<file path="config.mk">
export PLATFORM = ihp-sg13g2
export DESIGN_NAME = qtt_dma_sched_flat
export DESIGN_NICKNAME = d
export VERILOG_FILES = /design/src/rtl/qtt_dma_sched_if.sv /design/src/rtl/qtt_dma_sched.sv /design/src/flat_wrapper.sv
export SDC_FILE = /design/constraint.sdc
export NUM_CORES = 1
export LEC_CHECK = 0
export BUFFER_PORTS_ARGS = -buffer_cell sg13g2_buf_2
export CORE_MARGIN = 17
export CORE_UTILIZATION = 62
export CTS_BUF_LIST = sg13g2_buf_4 sg13g2_buf_8
export DETAILED_ROUTE_END_ITERATION = 12
export PLACE_DENSITY = 0.95
export SLEW_MARGIN = 25
export SYNTH_ARGS = -nofsm -noshare
export SYNTH_HDL_FRONTEND = slang
export SYNTH_SLANG_ARGS = --single-unit
</file>
<file path="constraint.sdc">
create_clock -name clk_i -period 3.9 [get_ports clk_i]
set_input_delay 0.78 -clock clk_i [delete_from_list [all_inputs] [get_ports clk_i]]
set_output_delay 0.78 -clock clk_i [all_outputs]
set_load 0.05 [all_outputs]
</file>
<file path="src/rtl/qtt_dma_sched_if.sv">
// DMA port bundle between the readout sequencer and the time-tagger.
// The master drives a 4-phase request carrying memory select and chunk length.
// The slave returns an acknowledge that is already synchronised to the core clock.
interface qtt_dma_sched_if #(
  parameter int LEN_W = 20
);
  logic             req;
  logic [2:0]       mem_sel;
  logic [LEN_W-1:0] len;
  logic             ack;

  modport master (output req, output mem_sel, output len, input ack);
  modport slave  (input req, input mem_sel, input len, output ack);
endinterface

</file>
<file path="src/rtl/qtt_dma_sched.sv">
// Readout sequencer for the time-tagger DMA port.
// A single start command walks the enabled memories in order:
// TAG0..TAG3, then ARM, then SAMPLE.
// Each memory with a nonzero quantity is drained in capped chunks over a 4-phase req/ack handshake.
// Optional feature: define QTT_DMA_TIMEOUT_EN to add an ack timeout that ends the sequence with err[0].
// LEN_W must be at least as wide as TAG_AW, ARM_AW and SMP_AW.
module qtt_dma_sched #(
  parameter int TAG_AW = 16,
  parameter int ARM_AW = 10,
  parameter int SMP_AW = 18,
  parameter int LEN_W  = 20
) (
  input  logic                clk_i,
  input  logic                rst_ni,
  input  logic                start_i,
  input  logic                abort_i,
  input  logic [5:0]          cfg_mask_i,
  input  logic [LEN_W-1:0]    cfg_max_len_i,
  input  logic [15:0]         cfg_tout_i,
  input  logic [4*TAG_AW-1:0] tag_qty_i,
  input  logic [ARM_AW-1:0]   arm_qty_i,
  input  logic [SMP_AW-1:0]   smp_qty_i,
  qtt_dma_sched_if.master     dma,
  output logic                busy_o,
  output logic                done_o,
  output logic [1:0]          err_o,
  output logic [23:0]         xfer_cnt_o
);

  typedef enum logic [2:0] {
    IDLE,
    SCAN,
    REQ,
    WAIT_H,
    WAIT_L,
    DONE
  } state_e;

  state_e           state_q, state_d;
  logic [2:0]       sel_q, sel_d;
  logic [5:0]       mask_q, mask_d;
  logic [LEN_W-1:0] remaining_q, remaining_d;
  logic [LEN_W-1:0] len_q, len_d;
  logic [2:0]       memSel_q, memSel_d;
  logic             req_q, req_d;
  logic [23:0]      xferCnt_q, xferCnt_d;
  logic             abortErr_q, abortErr_d;
  logic             abortFlag_q, abortFlag_d;
  logic [LEN_W-1:0] qtyExt;
  logic [LEN_W-1:0] chunkLen;
  logic [7:0]       maskExt;
  logic             toutHit;

`ifdef QTT_DMA_TIMEOUT_EN
  logic [15:0]      toutCnt_q, toutCnt_d;
  logic             toutErr_q, toutErr_d;
  logic [15:0]      toutCntNext;
`else
  logic             unusedTout;
`endif

  // Quantity of the memory currently pointed at by sel, zero-extended to the DMA length width.
  always_comb begin
    qtyExt = '0;
    case (sel_q)
      3'd0:    qtyExt = LEN_W'(tag_qty_i[0*TAG_AW +: TAG_AW]);
      3'd1:    qtyExt = LEN_W'(tag_qty_i[1*TAG_AW +: TAG_AW]);
      3'd2:    qtyExt = LEN_W'(tag_qty_i[2*TAG_AW +: TAG_AW]);
      3'd3:    qtyExt = LEN_W'(tag_qty_i[3*TAG_AW +: TAG_AW]);
      3'd4:    qtyExt = LEN_W'(arm_qty_i);
      3'd5:    qtyExt = LEN_W'(smp_qty_i);
      default: qtyExt = '0;
    endcase
  end

  // The chunk is whatever remains, capped by max_len unless the cap is zero.
  assign chunkLen = ((cfg_max_len_i == '0) || (remaining_q < cfg_max_len_i)) ?
                    remaining_q : cfg_max_len_i;

  // Padded mask so that sel values 6 and 7 index safely.
  assign maskExt = {2'b00, mask_q};

`ifdef QTT_DMA_TIMEOUT_EN
  // Timeout fires on the cycle the wait counter would reach the programmed limit.
  assign toutCntNext = toutCnt_q + 16'd1;
  assign toutHit     = (cfg_tout_i != 16'd0) && (toutCntNext == cfg_tout_i);
`else
  assign toutHit    = 1'b0;
  assign unusedTout = ^cfg_tout_i;
`endif

  // State register and all datapath registers; reset clears every output immediately.
  always_ff @(posedge clk_i or negedge rst_ni) begin
    if (!rst_ni) begin
      state_q     <= IDLE;
      sel_q       <= '0;
      mask_q      <= '0;
      remaining_q <= '0;
      len_q       <= '0;
      memSel_q    <= '0;
      req_q       <= 1'b0;
      xferCnt_q   <= '0;
      abortErr_q  <= 1'b0;
      abortFlag_q <= 1'b0;
`ifdef QTT_DMA_TIMEOUT_EN
      toutCnt_q   <= '0;
      toutErr_q   <= 1'b0;
`endif
    end else begin
      state_q     <= state_d;
      sel_q       <= sel_d;
      mask_q      <= mask_d;
      remaining_q <= remaining_d;
      len_q       <= len_d;
      memSel_q    <= memSel_d;
      req_q       <= req_d;
      xferCnt_q   <= xferCnt_d;
      abortErr_q  <= abortErr_d;
      abortFlag_q <= abortFlag_d;
`ifdef QTT_DMA_TIMEOUT_EN
      toutCnt_q   <= toutCnt_d;
      toutErr_q   <= toutErr_d;
`endif
    end
  end

  // Next-state logic: memory walk, chunking, handshake and abort/timeout handling.
  always_comb begin
    state_d     = state_q;
    sel_d       = sel_q;
    mask_d      = mask_q;
    remaining_d = remaining_q;
    len_d       = len_q;
    memSel_d    = memSel_q;
    req_d       = req_q;
    xferCnt_d   = xferCnt_q;
    abortErr_d  = abortErr_q;
    abortFlag_d = abortFlag_q;
`ifdef QTT_DMA_TIMEOUT_EN
    toutCnt_d   = toutCnt_q;
    toutErr_d   = toutErr_q;
`endif

    case (state_q)
      IDLE: begin
        if (start_i && !abort_i) begin
          mask_d      = cfg_mask_i;
          xferCnt_d   = '0;
          abortErr_d  = 1'b0;
          abortFlag_d = 1'b0;
          sel_d       = '0;
`ifdef QTT_DMA_TIMEOUT_EN
          toutErr_d   = 1'b0;
`endif
          state_d     = SCAN;
        end
      end

      SCAN: begin
        if (abort_i) begin
          abortErr_d = 1'b1;
          state_d    = DONE;
        end else if (sel_q > 3'd5) begin
          state_d = DONE;
        end else if (!maskExt[sel_q]) begin
          sel_d = sel_q + 3'd1;
        end else if (qtyExt == '0) begin
          sel_d = sel_q + 3'd1;
        end else begin
          remaining_d = qtyExt;
          state_d     = REQ;
        end
      end

      REQ: begin
        if (abort_i) begin
          abortErr_d = 1'b1;
          state_d    = DONE;
        end else begin
          len_d    = chunkLen;
          memSel_d = sel_q;
          req_d    = 1'b1;
`ifdef QTT_DMA_TIMEOUT_EN
          toutCnt_d = '0;
`endif
          state_d  = WAIT_H;
        end
      end

      WAIT_H: begin
        if (abort_i) abortFlag_d = 1'b1;
`ifdef QTT_DMA_TIMEOUT_EN
        toutCnt_d = toutCntNext;
`endif
        if (toutHit) begin
          req_d   = 1'b0;
`ifdef QTT_DMA_TIMEOUT_EN
          toutErr_d = 1'b1;
`endif
          state_d = DONE;
        end else if (dma.ack) begin
          req_d       = 1'b0;
          remaining_d = remaining_q - len_q;
          xferCnt_d   = xferCnt_q + 24'(len_q);
          state_d     = WAIT_L;
        end
      end

      WAIT_L: begin
        if (abort_i) abortFlag_d = 1'b1;
`ifdef QTT_DMA_TIMEOUT_EN
        toutCnt_d = toutCntNext;
`endif
        if (toutHit) begin
`ifdef QTT_DMA_TIMEOUT_EN
          toutErr_d = 1'b1;
`endif
          state_d = DONE;
        end else if (!dma.ack) begin
          if (abortFlag_q || abort_i) begin
            abortErr_d = 1'b1;
            state_d    = DONE;
          end else if (remaining_q != '0) begin
            state_d = REQ;
          end else begin
            sel_d   = sel_q + 3'd1;
            state_d = SCAN;
          end
        end
      end

      DONE: begin
        abortFlag_d = 1'b0;
        state_d     = IDLE;
      end

      default: state_d = IDLE;
    endcase
  end

  assign dma.req     = req_q;
  assign dma.mem_sel = memSel_q;
  assign dma.len     = len_q;

  assign busy_o     = (state_q == SCAN) || (state_q == REQ) ||
                      (state_q == WAIT_H) || (state_q == WAIT_L);
  assign done_o     = (state_q == DONE);
  assign xfer_cnt_o = xferCnt_q;
`ifdef QTT_DMA_TIMEOUT_EN
  assign err_o      = {abortErr_q, toutErr_q};
`else
  assign err_o      = {abortErr_q, 1'b0};
`endif

endmodule

</file>
<file path="src/flat_wrapper.sv">
// flat-port wrapper written by rule: the top's interface ports become plain ports
module qtt_dma_sched_flat 
#(
  parameter int TAG_AW = 16,
  parameter int ARM_AW = 10,
  parameter int SMP_AW = 18,
  parameter int LEN_W  = 20
)
  (clk_i, rst_ni, start_i, abort_i, cfg_mask_i, cfg_max_len_i, cfg_tout_i, tag_qty_i, arm_qty_i, smp_qty_i, busy_o, done_o, err_o, xfer_cnt_o, dma_req, dma_mem_sel, dma_len, dma_ack);
  qtt_dma_sched_if #(.LEN_W(LEN_W)) dma_i ();
  input  logic clk_i;
  input  logic rst_ni;
  input  logic start_i;
  input  logic abort_i;
  input  logic [5:0] cfg_mask_i;
  input  logic [LEN_W-1:0] cfg_max_len_i;
  input  logic [15:0] cfg_tout_i;
  input  logic [4*TAG_AW-1:0] tag_qty_i;
  input  logic [ARM_AW-1:0] arm_qty_i;
  input  logic [SMP_AW-1:0] smp_qty_i;
  output logic busy_o;
  output logic done_o;
  output logic [1:0] err_o;
  output logic [23:0] xfer_cnt_o;
  output wire logic [$bits(dma_i.req)-1:0] dma_req;
  output wire logic [$bits(dma_i.mem_sel)-1:0] dma_mem_sel;
  output wire logic [$bits(dma_i.len)-1:0] dma_len;
  input wire logic [$bits(dma_i.ack)-1:0] dma_ack;
  assign dma_req = dma_i.req;
  assign dma_mem_sel = dma_i.mem_sel;
  assign dma_len = dma_i.len;
  assign dma_i.ack = dma_ack;
  qtt_dma_sched #(.TAG_AW(TAG_AW), .ARM_AW(ARM_AW), .SMP_AW(SMP_AW), .LEN_W(LEN_W)) u_core (.clk_i(clk_i), .rst_ni(rst_ni), .start_i(start_i), .abort_i(abort_i), .cfg_mask_i(cfg_mask_i), .cfg_max_len_i(cfg_max_len_i), .cfg_tout_i(cfg_tout_i), .tag_qty_i(tag_qty_i), .arm_qty_i(arm_qty_i), .smp_qty_i(smp_qty_i), .dma(dma_i), .busy_o(busy_o), .done_o(done_o), .err_o(err_o), .xfer_cnt_o(xfer_cnt_o));
endmodule
</file>
==> results of run 1 <==
[metrics by stage]
stage                     std cells  utilization, %  instance area, um2
after floorplan                 983               -               13000
after detailed placement       1144            70.2               14200
after CTS                      1175            72.6               14700
after global placement         1144            70.2               14200
final                          1175            72.6               14700
after global routing           1175            72.6               14700
[area by class of cell]
| class | count | area [um2] |
|---|---|---|
| Tie cell | 1 | 7.26 |
| Inverter | 59 | 321 |
| Timing Repair Buffer | 254 | 2160 |
| Multi-Input combinational cell | 748 | 7690 |
| Clock inverter | 14 | 76.2 |
| Clock buffer | 17 | 401 |
| Sequential cell | 82 | 4020 |
| Fill cell | 931 | 5540 |
[logic make-up (layout without fill, tap and decap cells)]
family	Yosys count	count (layout)	share of synthesized area, %
AND/OR/NAND/NOR	360	360	24.1
multiplexers	52	52	7.41
buffers and inverters	152	344	10.1
other	1	1	0.0557
XOR/XNOR	39	39	4.35
AO/OA/AOI/OAI	297	297	23.2
flip-flops	82	82	30.8
[cells in the mapped netlist]
cell	number	share of area [%]
a22oi_1	48	4.0
nand2_1	89	5.0
a21oi_2	2	0.22
buf_2	5	0.35
xnor2_1	23	2.6
mux4_1	1	0.29
or2_1	10	0.70
a221oi_1	21	2.3
a21o_1	30	2.9
or2_2	4	0.33
nand3_1	31	2.2
and2_1	24	1.7
o21ai_1	129	9.0
and3_1	5	0.49
mux2_1	50	7.0
or4_1	3	0.33
nor3_1	29	2.0
or3_2	3	0.33
buf_8	14	2.5
nand2b_1	19	1.3
nand3b_1	6	0.59
mux2_2	1	0.15
buf_4	6	0.67
nor4_1	15	1.3
a21oi_1	66	4.6
dfrbpq_1	82	31
nor2_1	82	4.6
tielo	1	0.056
buf_1	67	3.7
nor4_2	1	0.17
buf_16	1	0.35
inv_1	59	2.5
a21o_2	1	0.11
or4_2	1	0.13
xor2_1	16	1.8
and4_1	2	0.22
nor2b_1	22	1.5
or3_1	8	0.78
nand4_1	6	0.50
[routing by layer]
| layer | vias to the layer above | GRT usage, % |
|---|---|---|
| Metal1 | 3860 | - |
| Metal2 | 3533 | 31.5 |
| Metal3 | 441 | 21.1 |
| Metal4 | 6 | 0.915 |
| Metal5 | - | 0 |
[where the power goes]
part | total [mW] | switching (mW) | internal (mW)
logic | 2.70 | 1.67 | 1.03
registers | 1.91 | 0.293 | 1.61
clock network | 0.573 | 0.244 | 0.328
[worst paths after layout]
| path | startpoint | endpoint | slack [ns] | cells past startpoint |
|---|---|---|---|---|
| min in group asynchronous | rst_ni | u_core.abortErr_q | 0.81 | 1 |
| worst max register to register | u_core.sel_q[2] | u_core.remaining_q[1] | 1.05 | 16 |
| worst min register to register | u_core.dma.mem_sel[1] | u_core.dma.mem_sel[1] | 0.28 | 2 |
| max in group asynchronous | rst_ni | u_core.dma.len[2] | 2.52 | 3 |
| worst min-delay path | u_core.dma.mem_sel[1] | u_core.dma.mem_sel[1] | 0.28 | 2 |
| worst max-delay path | u_core.sel_q[2] | u_core.remaining_q[1] | 1.05 | 16 |
[worst reg2reg max path: stages, from the launching register on]
cell and delay, ns:
dfrbpq_1 0.19, buf_1 0.17, buf_1 0.23, buf_1 0.26, mux2_1 0.23, a221oi_1 0.15
a21oi_1 0.08, nor2_1 0.09, nand4_1 0.13, nor4_1 0.21, a21oi_1 0.16, a21o_1 0.19
buf_1 0.16, buf_1 0.17, buf_1 0.17, o21ai_1 0.07, a22oi_1 0.09
[sequential cells by signal, summed over array words and instances (netlist names)]
signal              count
u_core.mask_q           6
u_core.sel_q            3
u_core.dma.len         20
u_core.abortErr_q       1
u_core.xfer_cnt_o      24
u_core.state_q          3
u_core.remaining_q     20
u_core.dma.mem_sel      3
u_core.dma.req          1
u_core.abortFlag_q      1
==> flow_metrics.env, run 1 <==
export IMPL_fmax_ghz=0.350
export IMPL_gp_congestion=0.633
export IMPL_violations="fanout limit"
export IMPL_final_max_slew_viol_count=0
export IMPL_cts_tree="built"
export IMPL_worst_pin_slew_ns=0.553
export IMPL_num_antenna_cells=0
export IMPL_synth_avg_cell_area_um2=13.3
export IMPL_layout_common_cells="buf_2, o21ai_1, nand2_1"
export IMPL_via_per_inst=6.67
export IMPL_p_per_area_mw_per_mm2=353
export IMPL_core_area_mm2=0.0202
export IMPL_die_area_mm2=0.0320
export IMPL_setup_worst_path_end_class="flip-flop"
export IMPL_grt_antenna_before_repair=0
export IMPL_port_buffers=173
export IMPL_power_mw=5.18
export IMPL_h_tree_depth=4
export IMPL_yosys_register_bits=82
export IMPL_grt_max_degree=17
export IMPL_final_min_clock_period_ns=2.85
export IMPL_cts_buffers=17
export IMPL_start_util_pct=64.5
export IMPL_skew_ns=0.00732
export IMPL_hold_buffers=0
export IMPL_drive_gt1_share_pct=17.3
export IMPL_status="finished with violations"
export IMPL_rsz0062_at_grt="false"
export IMPL_num_vias=7840
export IMPL_insertion_delay_ns=0.23
export IMPL_critPathMostFrequentCell="buf_1"
export IMPL_final_setup_tns_ns=0
export IMPL_ctsResizeCount=0
export IMPL_crit_chain="buf_1, buf_1, buf_1, mux2_1, a221oi_1, a21oi_1, nor2_1, nand4_1, nor4_1, a21oi_1, a21o_1, buf_1, buf_1, buf_1, o21ai_1, a22oi_1"
export IMPL_holdWs_ns=0.283
export IMPL_drc_errors=0
export IMPL_yosysWarnings=1
export IMPL_worstSetupPathType="reg2reg"
export IMPL_grt_pass1_wl_mm=48.8
export IMPL_place_detailed_hpwl_mm=25.0
export IMPL_path_delay_family="buffers and inverters"
export IMPL_hold_viol=0
export IMPL_hold_path_class="reg2reg"
export IMPL_worst_endpoint_required_ns=4.00
export IMPL_grt_pass1_vias=7451
export IMPL_dr_wl_metal4_mm=2.44
export IMPL_track_usage_pct=13.1
export IMPL_highest_layer="Metal5"
export IMPL_syn_cell_area_mm2=0.0130
export IMPL_ios=191
export IMPL_clockRootBuffer="buf_8"
export IMPL_postCtsSetupBuffers=0
export IMPL_route_metal3_wl_mm=14.4
export IMPL_synth_nets=1122
export IMPL_worst_slack_ns=1.05
export IMPL_crit_path_max_fanout=8
export IMPL_tap_cell_count=0
export IMPL_clock_path_buffers=2
export IMPL_synth_seq_area_share_pct=30.8
export IMPL_slowest_stage="buf_1"
export IMPL_syn_inst=983
export IMPL_wirelength_mm=31.2
export IMPL_die_h_um=179
export IMPL_fin_nets=1302
export IMPL_wire_per_inst_um=26.6
export IMPL_cap_violations=0
export IMPL_fp_dieW_um=179
export IMPL_timing_final_crit_share_pct=73.2
export IMPL_cp_data_arrival_time_ns=2.95
export IMPL_final_common_cell="buf_2"
export IMPL_syn2layout_area_growth_pct=12.6
export IMPL_wl_metal2_mm=14.3
export IMPL_place_ws_ns=0.972
export IMPL_p_leak_nw=442
export IMPL_drtPass1Iterations=5
export IMPL_clkTransAtPathRegs_ns=0.03
export IMPL_cp_num_buf_inv=6
export IMPL_ys_types=39
export IMPL_max_stage_delay_ns=0.25
export IMPL_crit_path_start_kind="flip-flop"
export IMPL_clock_sinks=82
export IMPL_slew_headroom_pct=78.0
export IMPL_ant_nets=0
export IMPL_rows=37
export IMPL_overflow=0
export IMPL_ir_drop_mv=7.29
export IMPL_drv_fanout=1
export IMPL_final_setup_viol_count=0
export IMPL_drt_initial_drc_count=796
Power figures use the tool's default switching activity.
==> run 2, diff against run 1 <==
--- a/config.mk
+++ b/config.mk
@@ -5,9 +5,10 @@
 export SDC_FILE = /design/constraint.sdc
 export NUM_CORES = 1
 export LEC_CHECK = 0
+export ABC_AREA = 1
 export BUFFER_PORTS_ARGS = -buffer_cell sg13g2_buf_2
 export CORE_MARGIN = 17
-export CORE_UTILIZATION = 62
+export CORE_UTILIZATION = 56
 export CTS_BUF_LIST = sg13g2_buf_4 sg13g2_buf_8
 export DETAILED_ROUTE_END_ITERATION = 12
 export PLACE_DENSITY = 0.95
==> constraint.sdc (replaced) <==
create_clock -name clk_i -period 2.84 [get_ports clk_i]
set_input_delay 0.568 -clock clk_i [delete_from_list [all_inputs] [get_ports clk_i]]
set_output_delay 0.568 -clock clk_i [all_outputs]
set_load 0.05 [all_outputs]
==> run 2 against run 1 <==
Net effect:
- the run still ends with fanout limit unresolved
- clock power increased by 37%
- wire length decreased by 9.8%
- worst setup slack got worse by 0.57 ns
- critical endpoint is now u_core.xfer_cnt_o[23]
==> flow_metrics.env, run 2 <==
export IMPL_num_antenna_cells=0
export IMPL_fp_dieW_um=176
export IMPL_grt_pass1_vias=6731
export IMPL_syn2layout_area_growth_pct=19.0
export IMPL_cap_violations=0
export IMPL_crit_path_start_kind="flip-flop"
export IMPL_ios=191
export IMPL_cp_data_arrival_time_ns=2.48
export IMPL_fin_nets=1305
export IMPL_place_ws_ns=0.345
export IMPL_skew_ns=0.00897
export IMPL_yosysWarnings=1
export IMPL_ys_flop_type="dfrbpq_1"
export IMPL_postCtsSetupBuffers=0
export IMPL_insertion_delay_ns=0.23
export IMPL_final_setup_tns_ns=0
export IMPL_synth_common_cells="nand2_1, inv_1, nor2_1, o21ai_1, a21oi_1"
export IMPL_die_area_mm2=0.0312
export IMPL_final_common_cell="nand2_1"
export IMPL_hold_viol=0
export IMPL_place_detailed_hpwl_mm=23.3
export IMPL_port_buffers=173
export IMPL_fin_area_mm2=0.0135
export IMPL_wirelength_mm=28.2
export IMPL_overflow=0
export IMPL_drt_initial_drc_count=543
export IMPL_rows=37
export IMPL_ant_nets=0
export IMPL_final_max_slew_viol_count=0
export IMPL_drive_gt1_share_pct=19.2
export IMPL_critPathMostFrequentCell="nand2_2"
export IMPL_worst_slack_ns=0.477
export IMPL_syn_cell_area_mm2=0.0114
export IMPL_tap_cell_count=0
export IMPL_crit_path_max_fanout=5
export IMPL_yosys_register_bits=82
export IMPL_status="finished with violations"
export IMPL_fmax_ghz=0.423
export IMPL_final_setup_viol_count=0
export IMPL_worst_endpoint_required_ns=2.96
export IMPL_ys_types=29
export IMPL_clkTransAtPathRegs_ns=0.03
export IMPL_worst_pin_slew_ns=0.407
export IMPL_setup_worst_path_end_class="flip-flop"
export IMPL_final_min_clock_period_ns=2.36
export IMPL_slew_headroom_pct=83.8
export IMPL_hold_buffers=0
export IMPL_clockRootBuffer="buf_8"
export IMPL_grt_max_degree=17
export IMPL_yosys_top_cells_area="dfrbpq_1, nand2_1, o21ai_1"
export IMPL_drtPass1Iterations=5
export IMPL_clock_sinks=82
export IMPL_drc_errors=0
export IMPL_drv_fanout=1
export IMPL_gp_congestion=0.549
export IMPL_via_per_inst=6.06
export IMPL_ctsResizeCount=0
export IMPL_wire_per_inst_um=23.9
export IMPL_synth_seq_area_share_pct=35.3
export IMPL_holdWs_ns=0.296
export IMPL_multiInputGateArea_mm2=0.00635
export IMPL_start_util_pct=57.2
export IMPL_largest_reg_flops=24
export IMPL_layout_common_cells="nand2_1, buf_2, inv_1"
export IMPL_timing_final_crit_share_pct=83.2
export IMPL_cts_tree="built"
export IMPL_worstSetupPathType="reg2reg"
export IMPL_synth_nets=1096
export IMPL_grt_pass1_wl_mm=43.4
export IMPL_p_per_area_mw_per_mm2=498
export IMPL_rsz0062_at_grt="false"
export IMPL_num_vias=7143
export IMPL_cts_buffers=17
export IMPL_hold_path_class="reg2reg"
export IMPL_p_leak_nw=473
export IMPL_h_tree_depth=4
export IMPL_nFillCells=1027
export IMPL_core_area_mm2=0.0199
export IMPL_track_usage_pct=12.0
export IMPL_slowest_stage="dfrbpq_1"
export IMPL_synth_top_area_cell="dfrbpq_1"
export IMPL_clock_path_buffers=2
export IMPL_synth_top_area_share_pct=35.3
export IMPL_place_area_mm2=0.0130
export IMPL_syn_inst=957
export IMPL_die_h_um=176
export IMPL_synth_avg_cell_area_um2=11.9
export IMPL_ir_drop_mv=9.15
export IMPL_violations="fanout limit"
export IMPL_yosysMostFrequentCell="nand2_1"
export IMPL_grt_antenna_before_repair=0
export IMPL_seq_area_mm2=0.00402
export IMPL_max_stage_delay_ns=0.24
==> run 2: final timing paths <==
path / slack (ns) / cells after the start / startpoint / to
max in group asynchronous: 1.52 / 4 / rst_ni / u_core.dma.mem_sel[0]
worst min register to register: 0.30 / 2 / u_core.dma.mem_sel[2] / u_core.dma.mem_sel[2]
worst max register to register: 0.48 / 28 / u_core.dma.len[1] / u_core.xfer_cnt_o[23]
worst min-delay path: 0.30 / 2 / u_core.dma.mem_sel[2] / u_core.dma.mem_sel[2]
worst max-delay path: 0.48 / 28 / u_core.dma.len[1] / u_core.xfer_cnt_o[23]
min in group asynchronous: 0.57 / 1 / rst_ni / u_core.dma.len[1]
==> run 2: cell families after synthesis <==
family | after synthesis | share of synthesized area [%]
flops | 82 | 35.3
mux | 6 | 0.958
buf+inv | 164 | 8.73
simple gates | 448 | 32.0
other cells | 1 | 0.0638
compound gates | 232 | 19.8
xor+xnor | 24 | 3.06
==> run 2: where the power goes <==
part           switching, mW  internal, mW  total, mW
Combinational           2.21          1.18       3.39
Clock                  0.332         0.451      0.783
Sequential             0.344          2.22       2.56
Total                   2.89          3.84       6.73
==> run 2: stage by stage <==
| stage | power, mW | util [%] | cells |
|---|---|---|---|
| 2_1_floorplan | 4.99 | - | 957 |
| 3_3_place_gp | 5.79 | 65.7 | 1147 |
| 3_5_place_dp | 5.91 | 65.7 | 1147 |
| 4_1_cts | 6.71 | 68.1 | 1178 |
| 5_1_grt | 7.20 | 68.1 | 1178 |
| 6_report | 6.73 | 68.1 | 1178 |
==> run 2: critical path: cells and delay by family, from the launching register on <==
kind	cells	cell delay, ns
AND/OR/NAND/NOR	27	1.84
XOR/XNOR	1	0.17
flip-flops	1	0.24
==> run 2: final cells by class <==
class / count / area share (%)
multi-input combinational: 710 / 47.0
sequential: 82 / 29.7
timing repair buffer: 232 / 14.8
inverter: 122 / 4.91
clock buffer: 17 / 2.96
clock inverter: 14 / 0.563
tie: 1 / 0.0537
==> run 2: routing by layer <==
metal   routed length, um  GRT usage [%]  share of wire [%]  vias up
Metal2              15300           32.5                 54     3169
Metal5                  6              0              0.021        -
Metal1                  -              -                  -     3654
Metal3              11100           17.2                 39      318
Metal4               1790          0.275                6.4        2
==> run 3, diff against run 2 <==
==> constraint.sdc (replaced) <==
create_clock -name clk_i -period 2.5 [get_ports clk_i]
set_input_delay 0.5 -clock clk_i [delete_from_list [all_inputs] [get_ports clk_i]]
set_output_delay 0.5 -clock clk_i [all_outputs]
set_load 0.05 [all_outputs]
==> run 3 against run 2 <==
Net effect:
- the flow still finishes with violations (fanout limit)
- wire length grew 2.0%
- clock power increased by 14%
- flip-flop and latch count unchanged
- sequential share of layout area down 0.21 points
- combinational power up 16%
- non-clock buffer count rose by 11
==> flow_metrics.env, run 3 (synthesis results as in run 2) <==
export IMPL_overflow=0
export IMPL_worst_pin_slew_ns=0.479
export IMPL_clock_path_buffers=2
export IMPL_cts_buffers=17
export IMPL_r2r_setup_slack_ns=0.19
export IMPL_ir_drop_mv=14.8
export IMPL_num_vias=7293
export IMPL_fp_dieW_um=176
export IMPL_syn2layout_area_growth_pct=20.0
export IMPL_final_setup_viol_count=0
export IMPL_insertion_delay_ns=0.23
export IMPL_grt_max_degree=17
export IMPL_clockRootBuffer="buf_8"
export IMPL_drt_initial_drc_count=513
export IMPL_status="finished with violations"
export IMPL_p_leak_nw=465
export IMPL_fin_util_pct=68.6
export IMPL_p_per_area_mw_per_mm2=567
export IMPL_ant_nets=0
export IMPL_die_h_um=176
export IMPL_crit_path_max_fanout=6
export IMPL_cts_tree="built"
export IMPL_clock_sinks=82
export IMPL_num_antenna_cells=0
export IMPL_largest_reg_flops=24
export IMPL_final_setup_tns_ns=0
export IMPL_layout_common_cells="nand2_1, buf_2, inv_1"
export IMPL_rows=37
export IMPL_fin_nets=1316
export IMPL_final_common_cell="nand2_1"
export IMPL_grt_pass1_vias=6840
export IMPL_hold_path_class="reg2reg"
export IMPL_gp_congestion=0.537
export IMPL_hold_viol=0
export IMPL_final_min_clock_period_ns=2.31
export IMPL_cp_data_arrival_time_ns=2.42
export IMPL_setup_worst_path_end_class="flip-flop"
export IMPL_drc_errors=0
export IMPL_timing_final_crit_share_pct=92.4
export IMPL_die_area_mm2=0.0312
export IMPL_drive_gt1_share_pct=19.6
export IMPL_final_max_slew_viol_count=0
export IMPL_wire_per_inst_um=24.2
export IMPL_place_ws_ns=0.0470
export IMPL_tap_cell_count=0
export IMPL_wirelength_mm=28.8
export IMPL_holdWs_ns=0.294
export IMPL_core_area_mm2=0.0199
export IMPL_worst_endpoint_required_ns=2.61
export IMPL_grt_antenna_before_repair=0
export IMPL_via_per_inst=6.13
export IMPL_place_detailed_hpwl_mm=23.6
export IMPL_hold_buffers=0
export IMPL_port_buffers=173
export IMPL_grt_pass1_wl_mm=44.4
export IMPL_worst_slack_ns=0.191
export IMPL_start_util_pct=57.2
export IMPL_cap_violations=0
export IMPL_skew_ns=0.00535
export IMPL_nFillCells=1043
export IMPL_drv_fanout=1
export IMPL_track_usage_pct=12.3
export IMPL_clkTransAtPathRegs_ns=0.03
export IMPL_drtPass1Iterations=5
export IMPL_slew_headroom_pct=80.9
export IMPL_crit_path_start_kind="flip-flop"
export IMPL_h_tree_depth=4
export IMPL_violations="fanout limit"
export IMPL_power_mw=7.73
export IMPL_ios=191
export IMPL_worstSetupPathType="reg2reg"
export IMPL_fmax_ghz=0.433
run 3: stage by stage:
stage	cells	area [um2]
finish	1189	13600
global route	1189	13600
CTS	1182	13600
detailed placement	1151	13100
floorplan	957	11400
global placement	1149	13100
run 3: critical path, cell delays in order (launching register included):
cell and delay (ns):
dfrbpq_1 0.25, nor2_1 0.09, o21ai_1 0.15, nand2_2 0.08
nand2_2 0.05, nand2_2 0.05, nand3_1 0.06, nand3_1 0.11
nand2_1 0.07, nand3_1 0.08, nand2_1 0.07, nand2_2 0.07
nand2_2 0.05, nand2_2 0.06, o21ai_1 0.12, nand3_1 0.14
nand2_2 0.06, nand3_1 0.11, nand2_1 0.07, nand2_2 0.06
o21ai_1 0.15, nand2_1 0.08, nand2_1 0.04, nand3_1 0.07
nand2_1 0.04
run 3: worst paths after layout:
| path | depth (start not counted) | endpoint | start |
|---|---|---|---|
| setup / recovery | 24 | u_core.remaining_q[18] | u_core.remaining_q[1] |
| hold / removal | 2 | u_core.abortErr_q | u_core.abortErr_q |
| setup reg to reg | 24 | u_core.remaining_q[18] | u_core.remaining_q[1] |
| hold reg to reg | 2 | u_core.abortErr_q | u_core.abortErr_q |
| max in group asynchronous | 4 | u_core.dma.mem_sel[1] | rst_ni |
| min in group asynchronous | 1 | u_core.xfer_cnt_o[1] | rst_ni |
run 3: repair_timing:
item / 4_1_cts / 5_1_grt
gates resized for setup: 0 / 4
setup buffers: 0 / 7
endpoints found under the setup margin: 0 / 16
run 3: per-layer routing:
layer	track usage (%)	up-vias	part of all wire [%]	routed length [um]
Metal4	0	4	5.9	1700
Metal3	17.4	342	39	11300
Metal2	33.5	3273	55	15700
Metal1	-	3674	-	-
Metal5	0	-	0.12	34
run 3: final cells by class:
| class | count | area, um2 | area share (%) |
|---|---|---|---|
| clock buffer | 17 | 401 | 2.94 |
| clock inverter | 14 | 76.2 | 0.559 |
| inverter | 122 | 664 | 4.87 |
| multi-input combinational | 710 | 6360 | 46.6 |
| sequential | 82 | 4020 | 29.5 |
| tie | 1 | 7.26 | 0.0532 |
| timing repair buffer | 243 | 2110 | 15.5 |
run 3: power by group:
group	total [mW]	internal [mW]	switching, mW
clock	0.896	0.512	0.383
combinational	3.92	1.36	2.56
sequential	2.92	2.52	0.398
total	7.73	4.40	3.34
